`config.mk`:
```
export PLATFORM = ihp-sg13g2
export DESIGN_NAME = fp_addsub_normalize_round
export DESIGN_NICKNAME = d
export VERILOG_FILES = /design/src/rtl/fp_addsub_pkg.sv /design/src/rtl/fp_addsub_lzc.sv /design/src/rtl/fp_addsub_normalize_round.sv
export SDC_FILE = /design/constraint.sdc
export NUM_CORES = 1
export LEC_CHECK = 0
export BUFFER_PORTS_ARGS = -buffer_cell sg13g2_buf_2
export CORE_MARGIN = 20
export CORE_UTILIZATION = 65
export CTS_CLUSTER_DIAMETER = 120
export DETAILED_ROUTE_END_ITERATION = 8
export GPL_TIMING_DRIVEN = 0
export MAX_ROUTING_LAYER = Metal4
export PLACE_DENSITY = 0.89
export SLEW_MARGIN = 10
export SYNTH_ARGS = -nofsm -noshare
export SYNTH_HDL_FRONTEND = slang
export SYNTH_HIERARCHICAL = 1
export SYNTH_SLANG_ARGS = --single-unit
```
`constraint.sdc`:
```
create_clock -name clk -period 5.28 [get_ports clk]
set_input_delay 0.792 -clock clk [delete_from_list [all_inputs] [get_ports clk]]
set_output_delay 0.792 -clock clk [all_outputs]
set_load 0.1 [all_outputs]
```
`src/rtl/fp_addsub_pkg.sv`:
```
// Shared constants for the floating-point add/sub datapath (execute stage and
// normalise/round stage).
package fp_addsub_pkg;

  localparam int EXP_W   = 8;
  localparam int MAN_W   = 23;
  localparam int BIAS    = 127;
  localparam int SW      = MAN_W + 3;
  localparam int EXP_MAX = (1 << EXP_W) - 2;
  localparam int EXP_INF = (1 << EXP_W) - 1;
  localparam int RES_W   = 1 + EXP_W + MAN_W;
  localparam int EXP_SW  = EXP_W + 2;
  localparam int LZ_W    = $clog2(SW) + 1;

  // Normalised operand handed from stage 1 to stage 2; the hidden bit is
  // implied except for an exact zero, which the zero marker carries instead.
  typedef struct packed {
    logic [MAN_W-1:0]  frac;
    logic              guard;
    logic              sticky;
    logic              sgn;
    logic [EXP_SW-1:0] exp;
    logic              zero;
  } norm_t;

  function automatic logic [RES_W-1:0] pack_word(
    input logic             sgn,
    input logic [EXP_W-1:0] exp,
    input logic [MAN_W-1:0] frac
  );
    return {sgn, exp, frac};
  endfunction

endpackage

```
`src/rtl/fp_addsub_lzc.sv`:
```
// Leading-zero counter, log-depth tree. An all-zero input reports W.
module fp_addsub_lzc #(
  parameter int W = 26
) (
  input  logic [W-1:0]        in_bits,
  output logic [$clog2(W):0]  count
);

  localparam int L = $clog2(W);
  localparam int P = 1 << L;

  logic [P-1:0]        padded;
  logic [P-1:0][L:0]   cur;
  logic [P-1:0][L:0]   nxt;
  logic [L:0]          half;

  // Pad below the LSB with ones so the padding never adds to the count.
  always_comb begin
    padded = '1;
    padded[P-1 -: W] = in_bits;
  end

  always_comb begin
    cur  = '0;
    nxt  = '0;
    half = '0;
    for (int i = 0; i < P; i++) begin
      cur[i] = {{L{1'b0}}, ~padded[i]};
    end
    for (int lvl = 1; lvl <= L; lvl++) begin
      half = (L+1)'(1 << (lvl - 1));
      nxt  = '0;
      for (int i = 0; i < (P >> lvl); i++) begin
        nxt[i] = (cur[2*i+1] == half) ? half + cur[2*i] : cur[2*i+1];
      end
      cur = nxt;
    end
    count = cur[0];
  end

endmodule

```
`src/rtl/fp_addsub_normalize_round.sv`:
```
// Normalise / round-to-nearest-even / pack stage following the add/sub
// execute stage. Two register stages with valid/ready flow control.
module fp_addsub_normalize_round
  import fp_addsub_pkg::*;
(
  input  logic              clk,
  input  logic              rst,
  input  logic              in_valid,
  output logic              in_ready,
  input  logic [SW-1:0]     in_sum,
  input  logic              in_sticky,
  input  logic              in_sgn,
  input  logic [EXP_W-1:0]  in_exp,
  output logic              out_valid,
  input  logic              out_ready,
  output logic [RES_W-1:0]  out_result,
  output logic              out_overflow,
  output logic              out_underflow
);

  logic              s1_load;
  logic              s2_load;

  logic [LZ_W-1:0]   lz_count;
  logic [LZ_W-1:0]   lz_m1;
  logic [SW-2:0]     sum_shl;
  logic              norm_hidden;
  norm_t             norm;

  norm_t             s1_d, s1_q;
  logic              s1_valid_d, s1_valid_q;

  logic              round_up;
  logic              frac_carry;
  logic [MAN_W-1:0]  frac_rnd;
  logic [EXP_SW-1:0] exp_rnd;

  logic              s2_valid_d, s2_valid_q;
  logic [RES_W-1:0]  out_result_d, out_result_q;
  logic              out_overflow_d, out_overflow_q;
  logic              out_underflow_d, out_underflow_q;

  fp_addsub_lzc #(.W(SW)) u_lzc (
    .in_bits (in_sum),
    .count   (lz_count)
  );

  // out_ready reaches in_ready combinationally so a full pipe can still take
  // a new word in the same cycle the downstream drains one.
  always_comb begin
    s2_load  = !s2_valid_q || out_ready;
    s1_load  = !s1_valid_q || s2_load;
    in_ready = s1_load;
  end

  // With a carry (no leading zeros) the sum shifts right one place; otherwise
  // it shifts left N-1. The carry bit is zero on the left-shift path, so it is
  // dropped before shifting.
  always_comb begin
    lz_m1   = lz_count - LZ_W'(1);
    sum_shl = in_sum[SW-2:0] << lz_m1;
    norm    = '0;
    if (lz_count == '0) begin
      norm_hidden = in_sum[SW-1];
      norm.frac   = in_sum[SW-2:2];
      norm.guard  = in_sum[1];
      norm.sticky = in_sticky | in_sum[0];
    end else begin
      norm_hidden = sum_shl[SW-2];
      norm.frac   = sum_shl[SW-3:1];
      norm.guard  = sum_shl[0];
      norm.sticky = in_sticky;
    end
    norm.sgn  = in_sgn;
    norm.exp  = EXP_SW'(in_exp) + EXP_SW'(1) - EXP_SW'(lz_count);
    norm.zero = !norm_hidden;
  end

  always_comb begin
    s1_d       = s1_q;
    s1_valid_d = s1_valid_q;
    if (s1_load) begin
      s1_valid_d = in_valid;
      if (in_valid) begin
        s1_d = norm;
      end
    end
  end

  // A carry out of the fraction means 1.11..1 rounded up to 2.0, which packs
  // as fraction zero with the exponent bumped by one.
  always_comb begin
    round_up               = s1_q.guard & (s1_q.sticky | s1_q.frac[0]);
    {frac_carry, frac_rnd} = {1'b0, s1_q.frac} + (MAN_W+1)'(round_up);
    exp_rnd                = s1_q.exp + EXP_SW'(frac_carry);
  end

  always_comb begin
    s2_valid_d      = s2_valid_q;
    out_result_d    = out_result_q;
    out_overflow_d  = out_overflow_q;
    out_underflow_d = out_underflow_q;
    if (s2_load) begin
      s2_valid_d = s1_valid_q;
      if (s1_valid_q) begin
        out_overflow_d  = 1'b0;
        out_underflow_d = 1'b0;
        if (s1_q.zero) begin
          out_result_d = '0;
        end else if (exp_rnd[EXP_SW-1] || (exp_rnd == '0)) begin
          out_result_d    = {s1_q.sgn, (RES_W-1)'(0)};
          out_underflow_d = 1'b1;
        end else if (exp_rnd > EXP_SW'(EXP_MAX)) begin
          out_result_d   = pack_word(s1_q.sgn, EXP_W'(EXP_INF), '0);
          out_overflow_d = 1'b1;
        end else begin
          out_result_d = pack_word(s1_q.sgn, exp_rnd[EXP_W-1:0], frac_rnd);
        end
      end
    end
  end

  always_ff @(posedge clk or posedge rst) begin
    if (rst) begin
      s1_valid_q      <= 1'b0;
      s1_q            <= '0;
      s2_valid_q      <= 1'b0;
      out_result_q    <= '0;
      out_overflow_q  <= 1'b0;
      out_underflow_q <= 1'b0;
    end else begin
      s1_valid_q      <= s1_valid_d;
      s1_q            <= s1_d;
      s2_valid_q      <= s2_valid_d;
      out_result_q    <= out_result_d;
      out_overflow_q  <= out_overflow_d;
      out_underflow_q <= out_underflow_d;
    end
  end

  always_comb begin
    out_valid     = s2_valid_q;
    out_result    = out_result_q;
    out_overflow  = out_overflow_q;
    out_underflow = out_underflow_q;
  end

endmodule

```
`ihp-sg13g2_excerpts/config.mk`:
```
# From ihp-sg13g2/config.mk (excerpt)
# The design's config.mk overrides what is set with ?=.
export DONT_USE_CELLS += \
sg13g2_lgcp_1 \
sg13g2_sighold \
sg13g2_slgcp_1 \
sg13g2_dfrbp_2
export CORE_MARGIN ?= 17.5
export PLACE_DENSITY ?= 0.65
export MIN_ROUTING_LAYER    ?= Metal2
export MAX_ROUTING_LAYER    ?= Metal5
```
`ihp-sg13g2_excerpts/tech.lef`:
```
# From ihp-sg13g2/lef/sg13g2_tech.lef (excerpt)
LAYER Metal2
  TYPE ROUTING ;
  DIRECTION VERTICAL ;
  PITCH 0.48 ;
  WIDTH 0.20 ;
END Metal2
LAYER Metal3
  TYPE ROUTING ;
  DIRECTION HORIZONTAL ;
  PITCH 0.42 ;
  WIDTH 0.20 ;
END Metal3
LAYER Metal4
  TYPE ROUTING ;
  DIRECTION VERTICAL ;
  PITCH 0.48 ;
  WIDTH 0.20 ;
END Metal4
LAYER Metal5
  TYPE ROUTING ;
  DIRECTION HORIZONTAL ;
  PITCH 0.42 ;
  WIDTH 0.20 ;
END Metal5
# From ihp-sg13g2/lef/sg13g2_stdcell.lef (excerpt)
SITE CoreSite
  CLASS CORE ;
  SIZE 0.48 BY 3.78 ;
END CoreSite
```
`ihp-sg13g2_excerpts/setRC.tcl`:
```
# From ihp-sg13g2/setRC.tcl (excerpt)
# Resistance in kohm and capacitance in pF, per um of wire. Final timing uses extracted values instead.
set_layer_rc -layer Metal2 -resistance 2.53519E-03 -capacitance 1.69121E-04
set_layer_rc -layer Metal3 -resistance 1.54329E-03 -capacitance 1.82832E-04
set_layer_rc -layer Metal4 -resistance 6.31424E-04 -capacitance 1.66454E-04
set_layer_rc -layer Metal5 -resistance 6.84051E-04 -capacitance 8.57431E-05
set_wire_rc -signal -resistance 2.07259E-03 -capacitance 1.73072E-04
set_wire_rc -clock -resistance 2.48603E-03 -capacitance 1.44812E-04
```
`ihp-sg13g2_excerpts/cells.lib`:
```
/* An excerpt, not the whole library; the values are those that the flow read. It holds, for a
   selection of cell families, the type with the most total area after synthesis of the first run.
   It also covers part of the worst setup path after synthesis of the first run. Some of that path's
   arcs have their delay table, in full. Where several tables fit an arc's edges, the slowest sets
   its delay; tables that set no delay on this path are left out. The other tables are samples, cut
   to their first index points. Everything else is left out. */
/* ihp-sg13g2/lib/sg13g2_stdcell_typ_1p20V_25C.lib */
library (sg13g2_stdcell_typ_1p20V_25C) {
  delay_model : table_lookup;
  capacitive_load_unit (1,pf);
  leakage_power_unit : "1pW";
  time_unit : "1ns";
  voltage_unit : "1V";
  nom_temperature : 25;
  nom_voltage : 1.2;
  operating_conditions (sg13g2_stdcell_typ_1p20V_25C) {
    process : 1;
    temperature : 25;
    voltage : 1.2;
  }
  power_lut_template (POWER_7x7ds1) {
    variable_1 : input_transition_time;
    variable_2 : total_output_net_capacitance;
  }
  lu_table_template (TIMING_DELAY_7x7ds1) {
    variable_1 : input_net_transition;
    variable_2 : total_output_net_capacitance;
  }
  power_lut_template (passive_POWER_7x1ds1) {
    variable_1 : input_transition_time;
  }
  cell (sg13g2_a21o_1) {
    area : 12.7008;
    pin (X) {
      direction : "output";
      function : "((A1*A2)+B1)";
      timing () {
        related_pin : "B1";
        timing_sense : positive_unate;
        timing_type : combinational;
        when : "(A1 * !A2)";
        cell_fall (TIMING_DELAY_7x7ds1) {
          index_1 ("0.0186, 0.0966, 0.174, 0.3294, 0.6408, 1.263, 2.5074");
          index_2 ("0.001, 0.0234, 0.039, 0.0648, 0.108, 0.18, 0.3");
          values ( \
            "0.0901402, 0.154753, 0.190701, 0.248833, 0.345181, 0.505336, 0.771759", \
            "0.12255, 0.187535, 0.223801, 0.282021, 0.378277, 0.538487, 0.805015", \
            "0.146158, 0.212662, 0.249121, 0.307515, 0.404032, 0.564307, 0.83072", \
            "0.180788, 0.24963, 0.286374, 0.344934, 0.441959, 0.602351, 0.869126", \
            "0.228856, 0.303456, 0.340949, 0.39918, 0.496167, 0.656833, 0.923722", \
            "0.291131, 0.376099, 0.414691, 0.472539, 0.569275, 0.729958, 0.997325", \
            "0.370661, 0.475097, 0.517637, 0.578478, 0.676273, 0.835808, 1.10286" \
          );
        }
      }
    }
    pin (A1) {
      direction : "input";
      capacitance : 0.00271758;
    }
    pin (A2) {
      direction : "input";
      capacitance : 0.00280734;
    }
    pin (B1) {
      direction : "input";
      capacitance : 0.00263163;
    }
  }
  cell (sg13g2_dfrbpq_1) {
    area : 48.9888;
    cell_leakage_power : 510.516;
    pin (Q) {
      direction : "output";
      function : "IQ";
    }
    pin (CLK) {
      direction : "input";
      capacitance : 0.00276968;
      internal_power () {
        rise_power (passive_POWER_7x1ds1) {
          index_1 ("0.0186, 0.0966, 0.174");
          values ( \
            "0.0110468, 0.0106605, 0.0106869" \
          );
        }
      }
    }
    pin (D) {
      direction : "input";
      capacitance : 0.00141962;
    }
    pin (RESET_B) {
      direction : "input";
      capacitance : 0.00508666;
    }
    ff (IQ,IQN) {
      clear : "RESET_B'";
      clocked_on : "CLK";
      next_state : "D";
    }
  }
  cell (sg13g2_mux4_1) {
    area : 38.1024;
    cell_leakage_power : 464.975;
    pin (X) {
      direction : "output";
      function : "(A0*(!S0*!S1))+(A1*(S0*!S1))+(A2*(!S0*S1))+(A3*(S0*S1))";
      internal_power () {
        related_pin : "S1";
        rise_power (POWER_7x7ds1) {
          index_1 ("0.0186, 0.0966");
          index_2 ("0.001, 0.0234, 0.039");
          values ( \
            "0.00743647, 0.00773567, 0.00778137", \
            "0.00772987, 0.00809227, 0.00811607" \
          );
        }
      }
    }
    pin (A0) {
      direction : "input";
      capacitance : 0.0027824;
    }
    pin (A1) {
      direction : "input";
      capacitance : 0.00275974;
    }
    pin (A2) {
      direction : "input";
      capacitance : 0.00278105;
    }
    pin (A3) {
      direction : "input";
      capacitance : 0.00284281;
    }
    pin (S0) {
      direction : "input";
      capacitance : 0.00824878;
    }
    pin (S1) {
      direction : "input";
      capacitance : 0.00501805;
    }
  }
  cell (sg13g2_nand2_1) {
    area : 7.2576;
    cell_leakage_power : 81.2456;
    pin (Y) {
      direction : "output";
      function : "!(A*B)";
    }
    pin (A) {
      direction : "input";
      capacitance : 0.00288593;
    }
    pin (B) {
      direction : "input";
      capacitance : 0.00297812;
    }
  }
  cell (sg13g2_nor4_1) {
    area : 10.8864;
    pin (Y) {
      direction : "output";
      function : "!(A+B+C+D)";
      timing () {
        related_pin : "C";
        timing_sense : negative_unate;
        timing_type : combinational;
        cell_rise (TIMING_DELAY_7x7ds1) {
          index_1 ("0.0186, 0.0966, 0.174, 0.3294, 0.6408, 1.263, 2.5074");
          index_2 ("0.001, 0.0234, 0.039, 0.0648, 0.108, 0.18, 0.3");
          values ( \
            "0.0976314, 0.364548, 0.54786, 0.850522, 1.35733, 2.20188, 3.60953", \
            "0.121566, 0.390387, 0.574334, 0.877756, 1.38513, 2.22972, 3.63807", \
            "0.138547, 0.414868, 0.598958, 0.902999, 1.41077, 2.25563, 3.66303", \
            "0.163263, 0.464243, 0.65016, 0.954189, 1.46602, 2.3075, 3.71508", \
            "0.196513, 0.553397, 0.750414, 1.06015, 1.56927, 2.41505, 3.82401", \
            "0.248166, 0.692321, 0.918785, 1.25439, 1.78005, 2.62844, 4.03674", \
            "0.331906, 0.897811, 1.17703, 1.5711, 2.1554, 3.04668, 4.46944" \
          );
        }
      }
    }
    pin (A) {
      direction : "input";
      capacitance : 0.00298675;
    }
    pin (B) {
      direction : "input";
      capacitance : 0.003003;
    }
    pin (C) {
      direction : "input";
      capacitance : 0.00297233;
    }
    pin (D) {
      direction : "input";
      capacitance : 0.00283259;
    }
  }
  cell (sg13g2_o21ai_1) {
    area : 9.072;
    cell_leakage_power : 126.64;
    pin (Y) {
      direction : "output";
      function : "!((A1+A2)*B1)";
    }
    pin (A1) {
      direction : "input";
      capacitance : 0.00337155;
    }
    pin (A2) {
      direction : "input";
      capacitance : 0.0033406;
    }
    pin (B1) {
      direction : "input";
      capacitance : 0.00320963;
    }
  }
  cell (sg13g2_xnor2_1) {
    area : 14.5152;
    cell_leakage_power : 194.767;
    pin (Y) {
      direction : "output";
      function : "!(A^B)";
    }
    pin (A) {
      direction : "input";
      capacitance : 0.00562179;
    }
    pin (B) {
      direction : "input";
      capacitance : 0.00508831;
    }
  }
}
```
# Cells and area after synthesis of the first run, for the excerpt's cell types

Instances and area:

| library cell                  | number | area (sq um) |
|---|---|---|
| dfrbpq_1                      | 73     | 3576.2 |
| mux4_1                        | 24     | 914.5 |
| o21ai_1                       | 80     | 725.8 |
| nand2_1                       | 79     | 573.4 |
| xnor2_1                       | 28     | 406.4 |
| a21o_1                        | 7      | 88.9 |
| nor4_1                        | 7      | 76.2 |
| types not in the excerpt (33) | 351    | 3858.2 |
| all cells                     | 649    | 10219.5 |

# Slew, load and delay along the worst setup path after synthesis of the first run

No wires, ideal clock.

Path type: in2reg
Input arrival: 0.7920 ns

Arcs:

| library cell | arc   | transitions | input slew (ns) | fanout | output load (pF) | cell delay (ns) |
|---|---|---|---|---|---|---|
| nor4_2       | A->Y  | fall->rise  | 0.0000          | 2      | 0.0089           | 0.1524 |
| nand2_2      | B->Y  | rise->fall  | 0.1354          | 3      | 0.0138           | 0.0981 |
| nor2b_2      | A->Y  | fall->rise  | 0.0714          | 1      | 0.0030           | 0.0512 |
| a221oi_1     | A2->Y | rise->fall  | 0.0411          | 1      | 0.0030           | 0.0736 |
| nor4_1       | C->Y  | fall->rise  | 0.0723          | 1      | 0.0023           | 0.1296 |
| buf_1        | A->X  | rise->rise  | 0.1058          | 6      | 0.0239           | 0.1532 |
| buf_2        | A->X  | rise->rise  | 0.1061          | 10     | 0.0496           | 0.1718 |
| buf_1        | A->X  | rise->rise  | 0.1103          | 10     | 0.0818           | 0.3158 |
| mux4_1       | S0->X | rise->fall  | 0.3394          | 2      | 0.0055           | 0.3150 |
| mux4_1       | A3->X | fall->fall  | 0.0523          | 1      | 0.0029           | 0.1917 |
| a22oi_1      | B1->Y | fall->rise  | 0.0410          | 1      | 0.0030           | 0.0776 |
| nor3_1       | C->Y  | rise->fall  | 0.0684          | 1      | 0.0026           | 0.0434 |
| a21o_1       | B1->X | fall->fall  | 0.0429          | 1      | 0.0014           | 0.1015 |

Data arrival time: 2.6669 ns
Required time: 5.1609 ns
Setup slack: 2.4940 ns

==> flow_summary.json, run 1 <==
{
  "status": "finished with violations",
  "violations": "max-fanout violations",
  "synth_cells": 649,
  "cts_root_buf": "buf_4",
  "crit_type": "in -> reg",
  "post-route-period-util_pct": 61.3,
  "area_growth_pct": 14.1,
  "io_pins": 76,
  "clk_latency_ns": 0.33,
  "slew_viol_final": 0,
  "drc": 0,
  "clockBufferDepth": 2,
  "antenna_found_initial": 0,
  "cts_resized": 0,
  "ant_nets": 0,
  "ir_drop_uv": 2640,
  "track_usage_pct": 15.4,
  "fin_nets": 828,
  "maxSlewHeadroom_pct": 86.5,
  "via_per_inst": 6.95,
  "placed_area_sq_um": 11200,
  "dp_hpwl_mm": 17.9,
  "drt_iter0_drc": 497,
  "drv_cap": 0,
  "htree_levels": 4,
  "gp_congestion": 0.670,
  "rsz0062_at_grt": "no",
  "fin_crit_ns": 3.24,
  "synth_top_area_share_pct": 35.0,
  "clock-sinks": 73,
  "synth_commonest_cells": "80 x o21ai_1, 79 x nand2_1, 73 x dfrbpq_1",
  "nFillCells": 632,
  "ys_ff_latch": 73,
  "cp-start-kind": "primary input",
  "clock.fmax_ghz": 0.309,
  "drv_fanout": 1,
  "postCtsSetupBuffers": 0,
  "powerDensity_nw_per_um2": 156,
  "numCtsBuffers": 17,
  "yosysTopAreaCell": "dfrbpq_1",
  "diodes": 0,
  "stdcell_area_sq_um": 11700,
  "endpoint_kind": "flop",
  "die_y_microns": 165,
  "synth.avg_cell_area_sq_um": 15.7,
  "die-area_sq_um": 27400,
  "drive_gt1_share_pct": 15.5,
  "worst_pin_slew_ns": 0.339,
  "grt_max_degree": 17,
  "p_leak_nw": 296,
  "hold_class": "reg -> reg",
  "start_util_pct": 67.7,
  "grt_pass1_wl_mm": 34.7,
  "fp.dieW_microns": 165,
  "ys_seq_area_share_pct": 35.0,
  "finalHoldViolCount": 0,
  "synth_nets": 689,
  "core_area_sq_um": 15100,
  "vias": 5508,
  "synth_cell_types": 40,
  "path_clk_slew_ns": 0.03,
  "critPathRequiredTime_ns": 5.48,
  "setup_viol": 0,
  "cp_max_fo": 8,
  "taps": 0,
  "yosysWarnings": 4,
  "tritoncts": "done",
  "num_rows": 32,
  "worstPathArrival_ns": 3.44,
  "synthesis.area_sq_um": 10200,
  "avgRoutedWirePerCell_microns": 28.4,
  "yosysMostFrequentCell": "o21ai_1",
  "numPortBuffers": 75,
  "finClkSkew_ns": 0.00940,
  "ctsHoldBuffers": 0,
  "firstDrtPassIters": 5,
  "ys_top_cells_by_area": "dfrbpq_1 35%, mux4_1 8.9%, mux2_1 7.3%, o21ai_1 7.1%, nand2_1 5.6%",
  "grt_overflow": 0,
  "finalSetupTns_ns": 0,
  "synthFlopType": "dfrbpq_1",
  "wl_mm": 22.5,
  "grt_pass1_vias": 5258
}
-- stage by stage --
step / worst slack [ns] / hold slack [ns] / total power, mW / instances / utilization [%]
after floorplan: 2.49 / 0.263 / 1.30 / 649 / -
after global placement: 2.09 / 0.271 / 1.41 / 724 / 72.2
after detailed placement: 1.76 / 0.275 / 1.44 / 769 / 74.4
after CTS: 2.10 / 0.284 / 1.81 / 793 / 77.2
after global routing: 1.98 / 0.298 / 1.87 / 793 / 77.2
final: 2.04 / 0.281 / 1.81 / 793 / 77.2
-- cell type report --
cell class | count | area, sq um | area share, %
multi-input combinational | 501 | 5950 | 51.1
sequential | 73 | 3580 | 30.7
timing repair buffer | 120 | 1010 | 8.64
buffer | 51 | 559 | 4.79
clock buffer | 17 | 392 | 3.36
inverter | 23 | 125 | 1.07
clock inverter | 7 | 38.1 | 0.327
tie | 1 | 7.26 | 0.0623
-- state kept, by name (all words and copies together) (netlist names) --
register / flops
out_result: 32
out_underflow: 1
out_valid: 1
s1_valid_q: 1
s1_q: 37
out_overflow: 1
-- cell usage in the layout, fill, tap and decap left out, types with 3 or more instances in the layout --
| cell | instances |
|---|---|
| buf_2 | 81 |
| o21ai_1 | 80 |
| nand2_1 | 79 |
| buf_1 | 79 |
| dfrbpq_1 | 73 |
| mux2_1 | 41 |
| nor2_1 | 31 |
| inv_1 | 30 |
| a21oi_1 | 29 |
| xnor2_1 | 28 |
| a22oi_1 | 28 |
| mux4_1 | 24 |
| and2_1 | 21 |
| buf_8 | 20 |
| nor2b_1 | 16 |
| nand3_1 | 15 |
| nor3_1 | 14 |
| nand2b_1 | 14 |
| xor2_1 | 11 |
| nand4_1 | 10 |
| a221oi_1 | 9 |
| and3_1 | 8 |
| nor4_1 | 7 |
| a21o_1 | 7 |
| buf_4 | 6 |
| nand3b_1 | 5 |
| or4_1 | 4 |
| mux2_2 | 3 |
| or2_1 | 3 |
-- per-layer routing --
metal	vias to the layer above	wire [microns]	GRT usage, %
Metal1	2694	-	-
Metal2	2517	11600	30.1
Metal3	297	9210	15.5
Metal4	0	1650	0.522
Metal5	-	0	-
-- final timing paths --
path	from	endpoint	slack, ns	cells past startpoint
setup / recovery	in_sum[16]	s1_q[25]$_DFFE_PP0P_	2.04	18
hold / removal	out_result[18]$_DFFE_PP0P_	out_result[18]$_DFFE_PP0P_	0.28	2
setup reg to reg	s1_q[13]$_DFFE_PP0P_	out_result[3]$_DFFE_PP0P_	2.91	13
hold reg to reg	out_result[18]$_DFFE_PP0P_	out_result[18]$_DFFE_PP0P_	0.28	2
max in group asynchronous	rst	out_result[16]$_DFFE_PP0P_	3.76	6
min in group asynchronous	rst	out_result[14]$_DFFE_PP0P_	1.02	4
-- kinds of logic (layout without fill, tap and decap cells) --
family / count (synthesis) / count (layout) / synth area share (%)
flops: 73 / 73 / 35.0
mux: 68 / 68 / 16.8
other cells: 1 / 1 / 0.0710
buf+inv: 74 / 218 / 6.69
xor+xnor: 39 / 39 / 5.54
compound gates: 153 / 153 / 14.8
simple gates: 241 / 241 / 21.1
-- power by group --
| group | switching, mW | total, mW | internal (mW) |
|---|---|---|---|
| Sequential | 0.0459 | 0.910 | 0.864 |
| Combinational | 0.340 | 0.527 | 0.187 |
| Clock | 0.144 | 0.376 | 0.232 |
| Total | 0.530 | 1.81 | 1.28 |
-- critical path, cell delays in order --
cell	delay (ns)
buf_2	0.11
nor4_2	0.20
nand2_2	0.12
nor2b_2	0.06
a221oi_1	0.09
nor4_1	0.16
buf_1	0.20
buf_2	0.15
buf_1	0.19
nor3_1	0.08
xnor2_1	0.09
buf_1	0.13
buf_1	0.23
buf_1	0.17
buf_1	0.24
mux2_1	0.21
a22oi_1	0.11
o21ai_1	0.09
Note: power is estimated with default switching activity, not from simulation.
==> run 2, diff against run 1 <==
--- a/config.mk
+++ b/config.mk
@@ -7,12 +7,12 @@
 export LEC_CHECK = 0
 export BUFFER_PORTS_ARGS = -buffer_cell sg13g2_buf_2
 export CORE_MARGIN = 20
-export CORE_UTILIZATION = 65
+export CORE_UTILIZATION = 54
 export CTS_CLUSTER_DIAMETER = 120
 export DETAILED_ROUTE_END_ITERATION = 8
 export GPL_TIMING_DRIVEN = 0
 export MAX_ROUTING_LAYER = Metal4
-export PLACE_DENSITY = 0.89
+export PLACE_DENSITY = 0.79
 export SLEW_MARGIN = 10
 export SYNTH_ARGS = -nofsm -noshare
 export SYNTH_HDL_FRONTEND = slang
==> constraint.sdc (replaced) <==
create_clock -name clk -period 2.68 [get_ports clk]
set_input_delay 0.402 -clock clk [delete_from_list [all_inputs] [get_ports clk]]
set_output_delay 0.402 -clock clk [all_outputs]
set_load 0.1 [all_outputs]
==> flow_summary.json, run 2 (same netlist as run 1, synthesis figures left out) <==
{
  "status": "finished with violations",
  "violations": "max-fanout violations",
  "grt_overflow": 0,
  "cp_common_cell": "buf_1",
  "num_rows": 35,
  "htree_levels": 4,
  "largest_reg_flops": 37,
  "io_pins": 76,
  "rr_startpoint": "s1_q[13]$_DFFE_PP0P_",
  "post-route-period-util_pct": 96.8,
  "start_util_pct": 56.3,
  "finalHoldViolCount": 0,
  "finish.utilization_pct": 64.3,
  "clockBufferDepth": 2,
  "fin_crit_ns": 2.59,
  "p_leak_nw": 480,
  "holdPathEnd": "s1_valid_q$_DFFE_PP0P_",
  "worst-r2r-setup-slack_ns": 0.32,
  "drc": 0,
  "diodes": 0,
  "wl_mm": 21.6,
  "critPathMaxStageDelay_ns": 0.23,
  "track_usage_pct": 12.8,
  "route.metal3.wl_mm": 9.46,
  "core_area_sq_um": 18200,
  "fin_nets": 828,
  "min_delay_path_depth": 2,
  "nFillCells": 917,
  "final_cell_mix": "87 x buf_2, 80 x o21ai_1, 79 x nand2_1, 73 x dfrbpq_1, 72 x buf_1",
  "wl_metal2_mm": 11.1,
  "setup_viol": 0,
  "place_ws_ns": -0.408,
  "area_growth_pct": 14.2,
  "worstPathCellList": "buf_2 -> or2_1 -> nor3_1 -> o21ai_1 -> nand2_1 -> a21oi_1 -> buf_1 -> buf_1 -> nor3_1 -> xnor2_1 -> buf_1 -> buf_1 -> buf_1 -> buf_1 -> mux2_1 -> a22oi_1 -> o21ai_1",
  "clk_latency_ns": 0.33,
  "worstPathArrival_ns": 2.80,
  "ant_nets": 0,
  "numPortBuffers": 75,
  "gp_congestion": 0.651,
  "antenna_found_initial": 0,
  "numCtsBuffers": 17,
  "drive_gt1_share_pct": 16.4,
  "fp.dieW_microns": 178,
  "crit_type": "in -> reg",
  "drv_fanout": 1,
  "via_per_inst": 6.77,
  "maxSlewHeadroom_pct": 85.9,
  "slowest_stage": "buf_1",
  "endpoint_kind": "flop",
  "rr_endpoint": "out_result[15]$_DFFE_PP0P_",
  "avgRoutedWirePerCell_microns": 27.3,
  "clock-sinks": 73,
  "cts_root_buf": "buf_4",
  "drt_iter0_drc": 309,
  "rsz0062_at_grt": "no",
  "vias": 5368,
  "ir_drop_uv": 7080,
  "rr_worst_depth": 13,
  "mostFrequentLayoutCell": "buf_2",
  "finClkSkew_ns": 0.00412,
  "dp_hpwl_mm": 17.9,
  "worst_pin_slew_ns": 0.354,
  "critPathRequiredTime_ns": 2.88,
  "grt_max_degree": 17,
  "crit_family": "buffers and inverters",
  "hp-start": "in_valid",
  "hold_class": "in -> reg",
  "cp_max_fo": 8,
  "grt_pass1_wl_mm": 34.0,
  "finalWorstSetupSlack_ns": 0.0861,
  "regMostFlops": "s1_q",
  "firstDrtPassIters": 5,
  "cp-start-kind": "primary input",
  "wl_metal4_mm": 1.06,
  "die_y_microns": 178,
  "ctsHoldBuffers": 0,
  "tritoncts": "done",
  "path_clk_slew_ns": 0.03,
  "taps": 0,
  "path_buf_inv": 7,
  "drv_cap": 0,
  "clock.fmax_ghz": 0.386,
  "slew_viol_final": 0,
  "die-area_sq_um": 31500,
  "powerDensity_nw_per_um2": 305,
  "grt_pass1_vias": 5367
}
run 2: changes by cell type in the layout (fill, tap and decap cells not counted):
cell / previous run / this run
buf_1: 79 / 72
buf_2: 81 / 87
buf_4: 6 / 7
run 2: area by class of cell:
cell class / instances / area, sq um / area share (%)
inverters: 23 / 125 / 1.07
clock inverters: 7 / 38.1 / 0.326
plain buffers: 51 / 559 / 4.79
multi-input cells: 501 / 5950 / 51.0
flip-flops and latches: 73 / 3580 / 30.6
tie cells: 1 / 7.26 / 0.0622
repair buffers: 120 / 1030 / 8.78
clock buffers: 17 / 392 / 3.36
run 2: what timing repair did:
item	CTS	global route
resized for setup	1	7
endpoints found under the setup margin	8	14
setup buffers	0	0
run 2: per-layer routing:
layer | vias to the layer above | track usage (%) | part of all wire (%)
Metal2 | 2482 | 24.2 | 51
Metal1 | 2683 | - | -
Metal5 | - | - | 0
Metal4 | 0 | 0.217 | 4.9
Metal3 | 203 | 13.9 | 44
run 2: worst max-delay path by stage:
stage,startpoint,to,slack [ns],depth (start not counted)
2_1_floorplan,in_sum[16],s1_q[30]$_DFFE_PP0P_,0.28,13
3_3_place_gp,in_sum[16],s1_q[30]$_DFFE_PP0P_,-0.13,14
3_5_place_dp,in_sum[16],s1_q[28]$_DFFE_PP0P_,-0.41,16
4_1_cts,in_sum[20],s1_q[30]$_DFFE_PP0P_,0.05,16
5_1_grt,in_sum[5],s1_q[21]$_DFFE_PP0P_,0.008,17
6_report,in_sum[4],s1_q[21]$_DFFE_PP0P_,0.09,17
run 2: worst reg2reg max path: cells and delay by family, from the launching register on:
kind / cells / stage delay [ns]
AOI/OAI and AO/OA: 1 / 0.12
buffers and inverters: 6 / 0.74
DFF: 1 / 0.23
muxes: 1 / 0.21
and+or+nand+nor: 5 / 0.94
run 2: power by group:
part	total (mW)	switching, mW	internal (mW)
registers	1.79	0.0842	1.70
logic	1.03	0.663	0.370
clock network	0.740	0.283	0.457
run 2: metrics by stage:
stage / power, mW / area (sq um) / cells / TNS (ns) / hold slack [ns]
finish: 3.56 / 11700 / 793 / 0 / 0.241
global route: 3.69 / 11700 / 793 / 0 / 0.227
CTS: 3.57 / 11700 / 793 / 0 / 0.227
detailed placement: 2.83 / 11200 / 769 / -5.70 / 0.275
global placement: 2.78 / 10900 / 724 / -0.590 / 0.271
floorplan: 2.57 / 10200 / 649 / 0 / 0.263
==> run 3, diff against run 2 <==
--- a/config.mk
+++ b/config.mk
@@ -6,7 +6,7 @@
 export NUM_CORES = 1
 export LEC_CHECK = 0
 export BUFFER_PORTS_ARGS = -buffer_cell sg13g2_buf_2
-export CORE_MARGIN = 20
+export CORE_MARGIN = 24
 export CORE_UTILIZATION = 54
 export CTS_CLUSTER_DIAMETER = 120
 export DETAILED_ROUTE_END_ITERATION = 8
==> flow_summary.json, run 3 (same netlist as run 1, synthesis figures left out) <==
{
  "endpoint_kind": "flop",
  "maxSlewHeadroom_pct": 86.5,
  "fin_cells": 793,
  "wl_mm": 22.6,
  "ant_nets": 0,
  "rsz0062_at_grt": "no",
  "ir_drop_uv": 3750,
  "path_clk_slew_ns": 0.03,
  "clock.fmax_ghz": 0.392,
  "htree_levels": 4,
  "area_growth_pct": 14.2,
  "clk_latency_ns": 0.34,
  "hold_class": "in -> reg",
  "p_leak_nw": 474,
  "worst-r2r-setup-slack_ns": 0.32,
  "powerDensity_nw_per_um2": 306,
  "numPortBuffers": 75,
  "wl_metal4_mm": 1.29,
  "drv_fanout": 1,
  "critPathMaxStageDelay_ns": 0.26,
  "hp-start": "in_valid",
  "slowest_stage": "nor4_1",
  "wl_metal2_mm": 11.4,
  "status": "finished with violations",
  "cp_max_fo": 8,
  "dp_hpwl_mm": 18.5,
  "violations": "max-fanout violations",
  "rr_endpoint": "out_result[12]$_DFFE_PP0P_",
  "final_cell_mix": "85 x buf_2, 80 x o21ai_1, 79 x nand2_1, 74 x buf_1, 73 x dfrbpq_1",
  "rr_startpoint": "s1_q[13]$_DFFE_PP0P_",
  "mostFrequentLayoutCell": "buf_2",
  "finClkSkew_ns": 0.00544,
  "taps": 0,
  "worst_pin_slew_ns": 0.340,
  "fp.dieW_microns": 186,
  "fin_crit_ns": 2.55,
  "numCtsBuffers": 17,
  "cts_root_buf": "buf_4",
  "placed_area_sq_um": 11200,
  "start_util_pct": 56.3,
  "num_rows": 35,
  "ctsHoldBuffers": 0,
  "via_per_inst": 6.88,
  "route.metal3.wl_mm": 9.89,
  "worstPathArrival_ns": 2.76,
  "rr_worst_depth": 13,
  "finalHoldViolCount": 0,
  "post-route-period-util_pct": 95.1,
  "clockBufferDepth": 2,
  "critPathRequiredTime_ns": 2.90,
  "tritoncts": "done",
  "antenna_found_initial": 0,
  "grt_overflow": 0,
  "drive_gt1_share_pct": 16.1,
  "grt_max_degree": 17,
  "grt_pass1_wl_mm": 35.4,
  "drc": 0,
  "clock-sinks": 73,
  "die_y_microns": 186,
  "setup_viol": 0,
  "die-area_sq_um": 34400,
  "holdPathEnd": "s1_valid_q$_DFFE_PP0P_",
  "drv_cap": 0,
  "avgRoutedWirePerCell_microns": 28.5,
  "path_buf_inv": 5,
  "finish.utilization_pct": 64.3,
  "dp_cells": 769,
  "firstDrtPassIters": 4,
  "grt_pass1_vias": 5484,
  "crit_type": "in -> reg",
  "fin_nets": 828,
  "min_delay_path_depth": 2,
  "drt_iter0_drc": 469,
  "cp-start-kind": "primary input",
  "diodes": 0,
  "largest_reg_flops": 37,
  "holdWs_ns": 0.235,
  "io_pins": 76,
  "crit_family": "buffers and inverters",
  "slew_viol_final": 0,
  "vias": 5452,
  "worstPathCellList": "buf_2 -> nor4_1 -> nand2b_2 -> nor2_2 -> nand2b_2 -> o21ai_1 -> buf_1 -> nor2_1 -> buf_1 -> xnor2_1 -> buf_1 -> buf_1 -> mux2_1 -> mux2_1 -> a221oi_1 -> a21oi_1",
  "cp_common_cell": "buf_1",
  "gp_congestion": 0.621,
  "regMostFlops": "s1_q",
  "highest_layer": "Metal4",
  "track_usage_pct": 12.3,
  "core_area_sq_um": 18200,
  "stdcell_area_sq_um": 11700
}
[run 3: how the worst max path moves through the flow]
| stage | start | to | slack (ns) | cells past startpoint |
|---|---|---|---|---|
| 6_report | in_sum[20] | s1_q[26]$_DFFE_PP0P_ | 0.13 | 16 |
| 5_1_grt | in_sum[21] | s1_q[26]$_DFFE_PP0P_ | 0.02 | 16 |
| 4_1_cts | in_sum[16] | s1_q[30]$_DFFE_PP0P_ | 0.05 | 16 |
| 3_5_place_dp | in_sum[16] | s1_q[30]$_DFFE_PP0P_ | -0.43 | 16 |
| 3_3_place_gp | in_sum[16] | s1_q[30]$_DFFE_PP0P_ | -0.13 | 14 |
| 2_1_floorplan | in_sum[16] | s1_q[30]$_DFFE_PP0P_ | 0.28 | 13 |
[run 3: layout make-up]
type | instances | area [sq um]
plain buffers | 51 | 559
clock buffers | 17 | 392
clock inverters | 7 | 38.1
fillers | 944 | 6490
inverters | 23 | 125
multi-input cells | 501 | 5950
flip-flops and latches | 73 | 3580
tie cells | 1 | 7.26
repair buffers | 120 | 1020
[run 3: worst register-to-register path: stages, from the launching register on]
cell      delay, ns
dfrbpq_1       0.23
nand4_1        0.14
buf_4          0.12
or4_1          0.25
nor3_1         0.21
buf_8          0.13
buf_1          0.17
nand2_1        0.15
mux2_2         0.22
or3_1          0.18
buf_8          0.10
buf_16         0.07
buf_1          0.14
o21ai_1        0.12
[run 3: timing repair]
action / in CTS / in global routing
endpoints found under the hold margin: 0 / 0
gates resized for setup: 1 / 5
pin swaps: 0 / 0
endpoints found under the setup margin: 8 / 13
setup buffers: 0 / 0
[run 3: metrics by stage]
stage / total power [mW] / setup TNS, ns / setup slack [ns]
2_1_floorplan: 2.57 / 0 / 0.284
3_3_place_gp: 2.78 / -0.614 / -0.129
3_5_place_dp: 2.83 / -5.90 / -0.433
4_1_cts: 3.58 / 0 / 0.0463
5_1_grt: 3.71 / 0 / 0.0171
6_report: 3.57 / 0 / 0.132
[run 3: per-layer routing]
metal,up-vias,global-route usage (%)
Metal1,2680,-
Metal2,2547,23.1
Metal3,225,13.2
Metal4,0,0.288
Metal5,-,-
[run 3: report_power, final]
group | switching, mW | total [mW] | internal [mW]
sequential | 0.0874 | 1.79 | 1.70
combinational | 0.668 | 1.04 | 0.369
clock | 0.286 | 0.744 | 0.458
total | 1.04 | 3.57 | 2.53
